## src/rtl/hazard_ctrl.sv

```systemverilog
// hazard_ctrl -- pipeline hazard and MDU sequencing control.
//
// Detects load-use and multiply/divide-unit hazards for the instruction in D,
// tracks the MDU latency countdown, and sequences the exception flush.
//
// Parameters:
//   MULT_CYC  multiply latency in cycles (2..15)
//   DIV_CYC   divide latency in cycles (2..15)
//
// Ports:
//   clk                    single clock, rising-edge state updates
//   reset                  synchronous active-low reset
//   rs_D, rt_D             source registers of the D instruction
//   use_rs_D, use_rt_D     D instruction reads rs / rt
//   md_use_D               D instruction touches the MDU (mult/div/mfhi/mflo/mthi/mtlo)
//   ld_E                   E instruction is a load
//   wa_E                   destination register of the E instruction
//   md_start_E, md_div_E   E starts an MDU op this cycle; 1 = divide, 0 = multiply
//   exc_M                  M instruction raises an exception or eret
//   stall_F, stall_D       hold PC and F/D register
//   clr_D..clr_W           clear F/D, D/E, E/M, M/W registers
//   md_busy                MDU operation in progress
//   md_cnt                 remaining MDU cycles
//   stall_cnt              (HAZARD_STATS_EN only) saturating count of stall_F cycles
//
// Optional feature: define HAZARD_STATS_EN to add the stall_cnt output.

module hazard_ctrl #(
  parameter int unsigned MULT_CYC = 5,
  parameter int unsigned DIV_CYC  = 10
) (
  input  logic       clk,
  input  logic       reset,
  input  logic [4:0] rs_D,
  input  logic [4:0] rt_D,
  input  logic       use_rs_D,
  input  logic       use_rt_D,
  input  logic       md_use_D,
  input  logic       ld_E,
  input  logic [4:0] wa_E,
  input  logic       md_start_E,
  input  logic       md_div_E,
  input  logic       exc_M,
  output logic       stall_F,
  output logic       stall_D,
  output logic       clr_D,
  output logic       clr_E,
  output logic       clr_M,
  output logic       clr_W,
  output logic       md_busy,
  output logic [3:0] md_cnt
`ifdef HAZARD_STATS_EN
  ,
  output logic [31:0] stall_cnt
`endif
);

  typedef enum logic [1:0] {
    RUN,
    MDU,
    FLUSH
  } state_t;

  state_t     state, state_n;
  logic [3:0] md_cnt_n;
  logic       load_use;
  logic       md_hazard;

  // Register 0 is never a real dependency, so wa_E==0 suppresses the stall.
  assign load_use  = ld_E && (wa_E != 5'd0) &&
                     ((use_rs_D && (rs_D == wa_E)) || (use_rt_D && (rt_D == wa_E)));
  assign md_hazard = md_use_D && ((state == MDU) || md_start_E);

  always_ff @(posedge clk) begin
    if (!reset) begin
      state  <= RUN;
      md_cnt <= '0;
    end else begin
      state  <= state_n;
      md_cnt <= md_cnt_n;
    end
  end

  always_comb begin
    state_n  = state;
    md_cnt_n = md_cnt;
    case (state)
      RUN: begin
        if (md_start_E) begin
          state_n  = MDU;
          md_cnt_n = md_div_E ? 4'(DIV_CYC) : 4'(MULT_CYC);
        end
      end
      MDU: begin
        // md_start_E is ignored here; correct stalling prevents it.
        if (md_cnt <= 4'd1) begin
          state_n  = RUN;
          md_cnt_n = '0;
        end else begin
          md_cnt_n = md_cnt - 4'd1;
        end
      end
      FLUSH: begin
        state_n = RUN;
      end
      default: begin
        state_n  = RUN;
        md_cnt_n = '0;
      end
    endcase
    // Exception overrides everything, aborting any MDU operation.
    if (exc_M) begin
      state_n  = FLUSH;
      md_cnt_n = '0;
    end
  end

  always_comb begin
    stall_F = 1'b0;
    stall_D = 1'b0;
    clr_D   = 1'b0;
    clr_E   = 1'b0;
    clr_M   = 1'b0;
    clr_W   = 1'b0;
    md_busy = 1'b0;
    if (!reset || exc_M) begin
      clr_D = 1'b1;
      clr_E = 1'b1;
      clr_M = 1'b1;
      clr_W = 1'b1;
      md_busy = reset && (state == MDU);
    end else begin
      md_busy = (state == MDU);
      if (state == FLUSH) begin
        clr_D = 1'b1;
      end else if (load_use || md_hazard) begin
        stall_F = 1'b1;
        stall_D = 1'b1;
        clr_E   = 1'b1;
      end
    end
  end

`ifdef HAZARD_STATS_EN
  always_ff @(posedge clk) begin
    if (!reset) begin
      stall_cnt <= '0;
    end else if (stall_F && (stall_cnt != '1)) begin
      stall_cnt <= stall_cnt + 32'd1;
    end
  end
`endif

endmodule

```

## config.mk

```make
export PLATFORM = ihp-sg13g2
export DESIGN_NAME = hazard_ctrl
export DESIGN_NICKNAME = d
export VERILOG_FILES = /design/src/rtl/hazard_ctrl.sv
export SDC_FILE = /design/constraint.sdc
export NUM_CORES = 1
export LEC_CHECK = 0
export BUFFER_PORTS_ARGS = -buffer_cell sg13g2_buf_4
export CAP_MARGIN = 20
export CORE_AREA = 22 22 85 88
export DETAILED_ROUTE_END_ITERATION = 12
export DIE_AREA = 0 0 107 110
export PLACE_DENSITY = 0.54
export SKIP_LAST_GASP = 1
export SLEW_MARGIN = 25
export SYNTH_ARGS = -nofsm -noshare
export SYNTH_HDL_FRONTEND = slang
export SYNTH_SLANG_ARGS = --single-unit
```

## constraint.sdc

```tcl
create_clock -name clk -period 0.9 [get_ports clk]
set_input_delay 0.18 -clock clk [delete_from_list [all_inputs] [get_ports clk]]
set_output_delay 0.18 -clock clk [all_outputs]
set_load 0.05 [all_outputs]
```

==> results of run 1 <==
## registers in the layout, summed over array words and instances, names as in the netlist
| name | cells |
|---|---|
| state | 2 |
| md_cnt | 4 |
## Yosys cell counts
library cell	n
a21oi_1	8
xor2_1	8
dfrbpq_1	6
nand2b_1	6
inv_1	5
and2_1	4
o21ai_1	4
a21o_1	3
a221oi_1	2
buf_1	2
nand2b_2	2
nand3b_1	2
nor2_1	2
nor2b_2	2
nor4_2	2
xnor2_1	2
a22oi_1	1
nand2_1	1
nand3_1	1
nor2b_1	1
nor3_1	1
or2_1	1
or3_2	1
or4_1	1
tiehi	1
## cells by family (layout without fill, tap and decap cells)
| kind of cell | count (synthesis) | in the layout |
|---|---|---|
| compound gates | 18 | 18 |
| xor+xnor | 10 | 10 |
| buf+inv | 7 | 60 |
| flops | 6 | 6 |
| other cells | 1 | 6 |
| simple gates | 27 | 27 |
## worst max-delay path: stages
cell and delay [ps]:
buf_4 70, xor2_1 110, nor4_2 150, a22oi_1 100
o21ai_1 140, buf_4 170
## power breakdown
group / internal (mW) / total (mW) / switching, mW
Combinational: 0.131 / 0.237 / 0.106
Clock: 0.0778 / 0.139 / 0.0607
Sequential: 0.374 / 0.381 / 0.00663
Total: 0.583 / 0.757 / 0.174
## timing repair
| item | CTS | global route |
|---|---|---|
| gates resized for setup | 6 | 2 |
| endpoints found under the setup margin | 5 | 9 |
| pin swaps | 6 | 3 |
| setup buffers | 4 | 2 |
## how the worst max path moves through the flow
| stage | to | slack [ps] | depth (start not counted) |
|---|---|---|---|
| floorplan | stall_F | -590 | 5 |
| global placement | stall_F | -220 | 6 |
| detailed placement | stall_D | -230 | 6 |
| CTS | stall_D | -220 | 6 |
| global route | stall_F | -280 | 5 |
| finish | stall_D | -210 | 6 |
## through the flow
stage               worst slack [ps]  hold slack, ps  TNS (ps)  area [sq um]
floorplan                       -590             267     -1110          1030
global placement                -216             332      -596          1580
detailed placement              -225             330      -619          1580
CTS                             -222             181      -910          1700
global route                    -285             184     -1380          1720
finish                          -205             186      -715          1720
## layout make-up
type	instances	area, sq um	area share
timing repair buffer	51	668	0.388
multi-input combinational	55	648	0.377
sequential	6	298	0.173
tie	6	43.5	0.0253
clock buffer	4	34.5	0.0200
inverter	5	29.0	0.0169
## metal layers
metal   GRT usage  wire length (um)
Metal5          0                 0
Metal2     0.0833              1350
Metal3     0.0640              1500
Metal4          0                39
## placed cells by master, fill, tap and decap left out, drive strengths merged, types with 2 or more instances in the layout
master / n
a21oi: 8
xor2: 8
nand2b: 8
nand3b: 2
xnor2: 2
nor4: 2
inv: 5
tiehi: 6
buf: 55
dfrbpq: 6
a21o: 3
nor2: 2
nor2b: 3
a221oi: 2
o21ai: 4
and2: 4
==> flow_summary.ini, run 1 <==
[synth]
synth_top_area_frac = 0.301
synth_xor_area_frac = 0.149
avgSynthCellArea_sq_um = 14.1
yosysWarnings = 1
synth_seq_cells = 6
yosysSeqAreaShare = 0.301
synth_top_cell_by_area = dfrbpq_1
synth_area_sq_um = 976
ys_types = 25
synth-compound-area-share = 0.191
synth_mux_area_frac = 0
synth-simple-area-share = 0.309
synth_comb_area_leader = simple AND/OR/NAND/NOR gates
synthCells = 69
yosys-top-cells-area = dfrbpq_1 30%, xor2_1 12%, a21oi_1 7.4%

[sta]
fmax_ghz = 0.905
drv_fanout = 0
finalCritPeriodShare = 1.23
worst_pin_slew_ps = 162
hold_viol_final = 0
finalMaxSlewViolations = 0
maxSlewHeadroom = 0.935
layout_min_cycle_time_ps = 1110
setup_slack_ps = -205
rsz0062_at_grt = yes
fin_skew_ps = 3.90
setup_violations = 8

[layout]
layout.cells.non_filler = 127
num_antenna_cells = 0
post-route-util = 0.426
final_nets = 152
fillers = 262
synthToLayoutAreaGrowth_pct = 76.2
drive_above_1_share = 0.402

[global_routing]
grt_pass1_vias = 694
grt_max_degree = 9
grt_usage = 0.0364
grt_pass1_wl_mm = 4.55
antenna_found_initial = 0
grt_overflow = 0

[worst_setup_path]
cp-end-kind = primary output
critPathRequiredTime_ps = 720
r2r-start = state[0]$_SDFFE_PP0P_
crit_type = in2out
cp-startpoint = wa_E[0]
r2r_slack_ps = -20
reg2reg_depth = 6
worst_setup_path_start_kind = input pin
critPathMaxFanout = 3
arrival_ps = 930
r2r_end = md_cnt[2]$_SDFFE_PP0P_

[drt]
wl_per_cell_um = 22.7
num_vias = 625
drc = 0
firstDrtPassIters = 4
wirelength_mm = 2.88
routed_via_density = 4.92
drtAntennaViolNets = 0
first_iter_violations = 28

[clock_tree]
root_buffer = buf_2
cts-buffers-inserted = 3
h-tree-depth = 1
path_clk_slew_ps = 40
cts_tree = built
clkSinkCount = 6
clockBufferDepth = 2
ctsHoldBuffers = 0
insertion_delay_ps = 150

[floorplanning]
dieArea_sq_um = 11800
row_count = 17
start_util = 0.242
die_h_um = 110
taps = 0
io_pins = 35
die_w_um = 107
core-area_sq_um = 4040

[power_and_ir_drop]
p_leak_nw = 157
ir_worst_vdd_mv = 1.12
power_mw = 0.757
powerDensity_nw_per_um2 = 440

[outcome]
status = finished, violations left
violations = negative setup slack

[worst_hold_path]
hold_path.class = in2reg
holdPathStages = 2
min_delay_worst_endpoint = state[1]$_SDFFE_PN0P_
hp-start = exc_M

[job]
drv_cap = 0

[placement]
dp_cells = 117
gpl.final_weighted_congestion = 0.609
dp_hpwl_mm = 2.49
portBuffers = 34
No activity file was read; power rests on OpenSTA's default activity.
==> run 2, diff against run 1 <==
Settings changed: ABC_CLOCK_PERIOD_IN_PS set to 900, SKIP_LAST_GASP 1 to unset.
==> run 2 against run 1 <==
  * The run still ends with negative setup slack unresolved
  * Combinational power about the same
  * Via count down 0.48%
  * Die area unchanged
  * First-iteration DRC count up 3.6%
  * Global-route usage unchanged
  * Register-to-register slack about the same
  * Worst hold slack about the same
  * Worst setup slack about the same
  * Wire length down 0.38%
==> flow_summary.ini, run 2 (same netlist as run 1, synthesis figures left out) <==
[layout]
fillers = 263
final_cell_mix = 31 x buf_4, 16 x buf_1, 8 x xor2_1
final-seq-area_sq_um = 298
regMostFlops = md_cnt
drive_above_1_share = 0.417
final_nets = 152
num_antenna_cells = 0
synthToLayoutAreaGrowth_pct = 77.0
final_common_cell = buf_4
post-route-util = 0.427
multiInputGateArea_sq_um = 653
largest_register_ffs = 4
biggestRegsByFlops = md_cnt (4), state (2)

[power_and_ir_drop]
ir_worst_vdd_mv = 1.12
p_leak_nw = 157
powerDensity_nw_per_um2 = 439

[worst_setup_path]
r2r-start = state[0]$_SDFFE_PP0P_
critPathMaxFanout = 3
cp-startpoint = wa_E[0]
critPathRequiredTime_ps = 720
arrival_ps = 920
worst_setup_path_start_kind = input pin
cp-end-kind = primary output
r2r_slack_ps = -20
crit_type = in2out

[clock_tree]
h-tree-depth = 1
insertion_delay_ps = 150
cts-buffers-inserted = 3
cts_tree = built
ctsHoldBuffers = 0
clkSinkCount = 6
clockBufferDepth = 2
root_buffer = buf_2
path_clk_slew_ps = 40

[placement]
portBuffers = 34
dp_slack_ps = -225
dp_hpwl_mm = 2.49
gpl.final_weighted_congestion = 0.609

[sta]
fin_skew_ps = 3.90
setup_slack_ps = -205
worst_pin_slew_ps = 159
finalMaxSlewViolations = 0
finalCritPeriodShare = 1.23
rsz0062_at_grt = yes
hold_viol_final = 0
drv_fanout = 0
setup_violations = 8
maxSlewHeadroom = 0.937
layout_min_cycle_time_ps = 1100
fmax_ghz = 0.905

[outcome]
violations = negative setup slack
status = finished, violations left

[global_routing]
grt_max_degree = 9
grt_pass1_wl_mm = 4.55
metal4_usage = 0
metal3_usage = 0.0640
grt_usage = 0.0364
grt_util_metal2 = 0.0833
grt_overflow = 0
grt_pass1_vias = 695
grt-busiest-layer = Metal2
antenna_found_initial = 0

[floorplanning]
row_count = 17
die_h_um = 110
core-area_sq_um = 4040
dieArea_sq_um = 11800
taps = 0
io_pins = 35
start_util = 0.242
die_w_um = 107

[drt]
drtAntennaViolNets = 0
wirelength_mm = 2.87
wl_per_cell_um = 22.6
num_vias = 622
routed_via_density = 4.90
drc = 0
firstDrtPassIters = 4
first_iter_violations = 29

[worst_hold_path]
hold_path.class = in2reg
hp-start = exc_M

[job]
drv_cap = 0
[run 2: cell types whose count changed in the layout (fill, tap and decap cells not counted)]
cell / change
a21oi_1: -1
a21oi_2: +1
buf_1: -1
buf_2: +1
[run 2: final timing paths]
path | cells after the start | end
setup reg to reg | 6 | md_cnt[2]$_SDFFE_PP0P_
hold reg to reg | 2 | md_cnt[3]$_SDFFE_PP0P_
hold / removal | 2 | state[1]$_SDFFE_PN0P_
setup / recovery | 6 | stall_D
[run 2: per-layer routing]
metal,wire length (um),vias to the layer above
Metal1,-,348
Metal2,1340,269
Metal3,1500,5
Metal4,34,0
Metal5,0,-
[run 2: per-stage QoR]
| stage | instance area (sq um) | TNS (ps) | hold slack (ps) | total power, mW | cells |
|---|---|---|---|---|---|
| final | 1730 | -713 | 186 | 0.758 | 127 |
| after global placement | 1580 | -596 | 332 | 0.605 | 117 |
| after detailed placement | 1580 | -619 | 330 | 0.605 | 117 |
| after CTS | 1700 | -886 | 181 | 0.762 | 125 |
| after global routing | 1730 | -1370 | 184 | 0.791 | 127 |
| after floorplan | 1030 | -1110 | 267 | 0.495 | 74 |
[run 2: worst max-delay path, cell delays in order]
cell and delay, ps:
buf_4 70, xor2_1 110, nor4_2 150, a22oi_1 100
o21ai_1 140, buf_4 170
[run 2: final cells by class]
cell class                 instances  share of cell area
clock buffer                       4              0.0200
sequential                         6               0.172
multi-input combinational         55               0.378
timing repair buffer              51               0.388
tie                                6              0.0252
inverter                           5              0.0168
[run 2: repair_timing]
| item | in CTS | in global routing |
|---|---|---|
| pin swaps | 8 | 1 |
| setup endpoints to repair | 5 | 9 |
| setup buffers | 4 | 2 |
| resized for setup | 6 | 4 |
| hold endpoints to repair | 0 | 0 |
[run 2: report_power, final]
| group | switching [mW] | internal, mW |
|---|---|---|
| clock network | 0.0608 | 0.0778 |
| registers | 0.00662 | 0.374 |
| logic | 0.107 | 0.132 |
==> run 3, diff against run 2 <==
Settings changed: PLACE_DENSITY 0.54 to 0.53.
==> run 3 against run 2 <==
  * The run still ends with negative setup slack unresolved
  * Core utilization fell by 0.49 points
  * Critical path depth decreased by 1
  * Die area stayed put
  * Sequential power about the same
  * Non-clock buffer count down 1
  * Flip-flop and latch count did not move
  * First-iteration DRC count is 34% higher
  * Design area shrank 1.2%
  * Clock-buffer cell count unchanged
  * Maximum frequency decreased by 1.9%
  * Clock power up 3%
  * Critical path type is now reg2out
  * Critical endpoint unchanged
==> flow_summary.ini, run 3 (same netlist as run 1, synthesis figures left out) <==
[clock_tree]
ctsHoldBuffers = 0
h-tree-depth = 1
path_clk_slew_ps = 40
cts_tree = built
root_buffer = buf_2
cts-buffers-inserted = 3
clkSinkCount = 6
clockBufferDepth = 2
insertion_delay_ps = 150

[power_and_ir_drop]
ir_worst_vdd_mv = 2.90
p_leak_nw = 157
powerDensity_nw_per_um2 = 445
power_mw = 0.760

[sta]
setup_tns_ps = -731
layout_min_cycle_time_ps = 1130
finalMaxSlewViolations = 0
setup_violations = 5
maxSlewHeadroom = 0.937
drv_fanout = 0
fin_skew_ps = 3.33
rsz0062_at_grt = yes
setup_slack_ps = -226
fmax_ghz = 0.888
hold_viol_final = 0
worst_pin_slew_ps = 159
holdWs_ps = 180
finalCritPeriodShare = 1.25

[layout]
final_cell_mix = 31 x buf_4, 16 x buf_1, 8 x xor2_1
final_area_sq_um = 1710
biggestRegsByFlops = md_cnt (4), state (2)
num_antenna_cells = 0
final_common_cell = buf_4
synthToLayoutAreaGrowth_pct = 74.9
regMostFlops = md_cnt
largest_register_ffs = 4
drive_above_1_share = 0.397
final_nets = 151

[worst_setup_path]
crit_type = reg2out
r2r_end = md_cnt[2]$_SDFFE_PP0P_
reg2reg_depth = 5
cp-end-kind = primary output
critPathMaxFanout = 3
r2r_slack_ps = 50
worst_setup_path_start_kind = register
critPathRequiredTime_ps = 720
arrival_ps = 950
r2r-start = state[1]$_SDFFE_PN0P_

[global_routing]
grt_pass1_vias = 641
grt_pass1_wl_mm = 4.52
antenna_found_initial = 0
grt_overflow = 0
grt_max_degree = 9
grt_usage = 0.0368

[drt]
firstDrtPassIters = 3
drtAntennaViolNets = 0
drc = 0
first_iter_violations = 39
routed_via_density = 4.95
num_vias = 624
wl_per_cell_um = 23.4
wirelength_mm = 2.95

[floorplanning]
io_pins = 35
taps = 0
row_count = 17
die_w_um = 107
dieArea_sq_um = 11800
core-area_sq_um = 4040
die_h_um = 110
start_util = 0.242

[worst_hold_path]
min_delay_worst_endpoint = state[1]$_SDFFE_PN0P_
hp-start = exc_M
hold_path.class = in2reg
holdPathStages = 2

[outcome]
violations = negative setup slack
status = finished, violations left

[placement]
dpl_cell_area_sq_um = 1580
gpl.final_weighted_congestion = 0.578
portBuffers = 34
dp_hpwl_mm = 2.49

[job]
drv_cap = 0
-- run 3: cell types whose count changed in the layout (fill, tap and decap cells not counted) --
cell | previous run | this run
buf_2 | 5 | 4
a21oi_2 | 3 | 1
a21oi_1 | 5 | 7
-- run 3: critical path, stage by stage, from the launching register on --
cell and delay, ps:
dfrbpq_2 190, nand2b_1 80, nor2b_2 120, nand2b_1 70, o21ai_1 150, buf_4 180
-- run 3: worst max-delay path by stage --
stage	start	depth (start not counted)	slack [ps]	endpoint
5_1_grt	state[0]$_SDFFE_PP0P_	5	-310	stall_D
3_3_place_gp	wa_E[2]	6	-220	stall_F
6_report	state[0]$_SDFFE_PP0P_	5	-230	stall_D
4_1_cts	wa_E[4]	6	-260	stall_D
2_1_floorplan	exc_M	5	-590	stall_F
3_5_place_dp	wa_E[2]	6	-270	stall_D
-- run 3: stage by stage --
stage           util  std cells  worst slack, ps
6_report       0.423        126             -226
5_1_grt        0.423        126             -311
4_1_cts        0.417        124             -262
3_5_place_dp   0.391        117             -273
3_3_place_gp   0.391        117             -218
2_1_floorplan      -         74             -590
-- run 3: final cells by class --
cell class	instances	area (sq um)
multi-input cells	55	642
repair buffers	50	660
tie cells	6	43.5
clock buffers	4	34.5
fillers	266	2330
inverters	5	29.0
flip-flops and latches	6	298
-- run 3: report_power, final --
part           total, mW  internal [mW]  switching (mW)
logic              0.236          0.130           0.106
clock network      0.143         0.0779          0.0651
registers          0.381          0.374         0.00678
total              0.760          0.582           0.178
-- run 3: per-layer routing --
layer | global-route usage | wire length (um) | part of all wire | vias up
Metal5 | 0 | 0 | 0 | -
Metal1 | - | - | - | 347
Metal3 | 0.0627 | 1510 | 0.51 | 5
Metal2 | 0.0870 | 1410 | 0.48 | 272
Metal4 | 0 | 33 | 0.011 | 0
-- run 3: what timing repair did --
| item | CTS | global route |
|---|---|---|
| setup endpoints to repair | 5 | 8 |
| resized for setup | 5 | 2 |
| setup buffers | 4 | 2 |
| pin swaps | 5 | 4 |
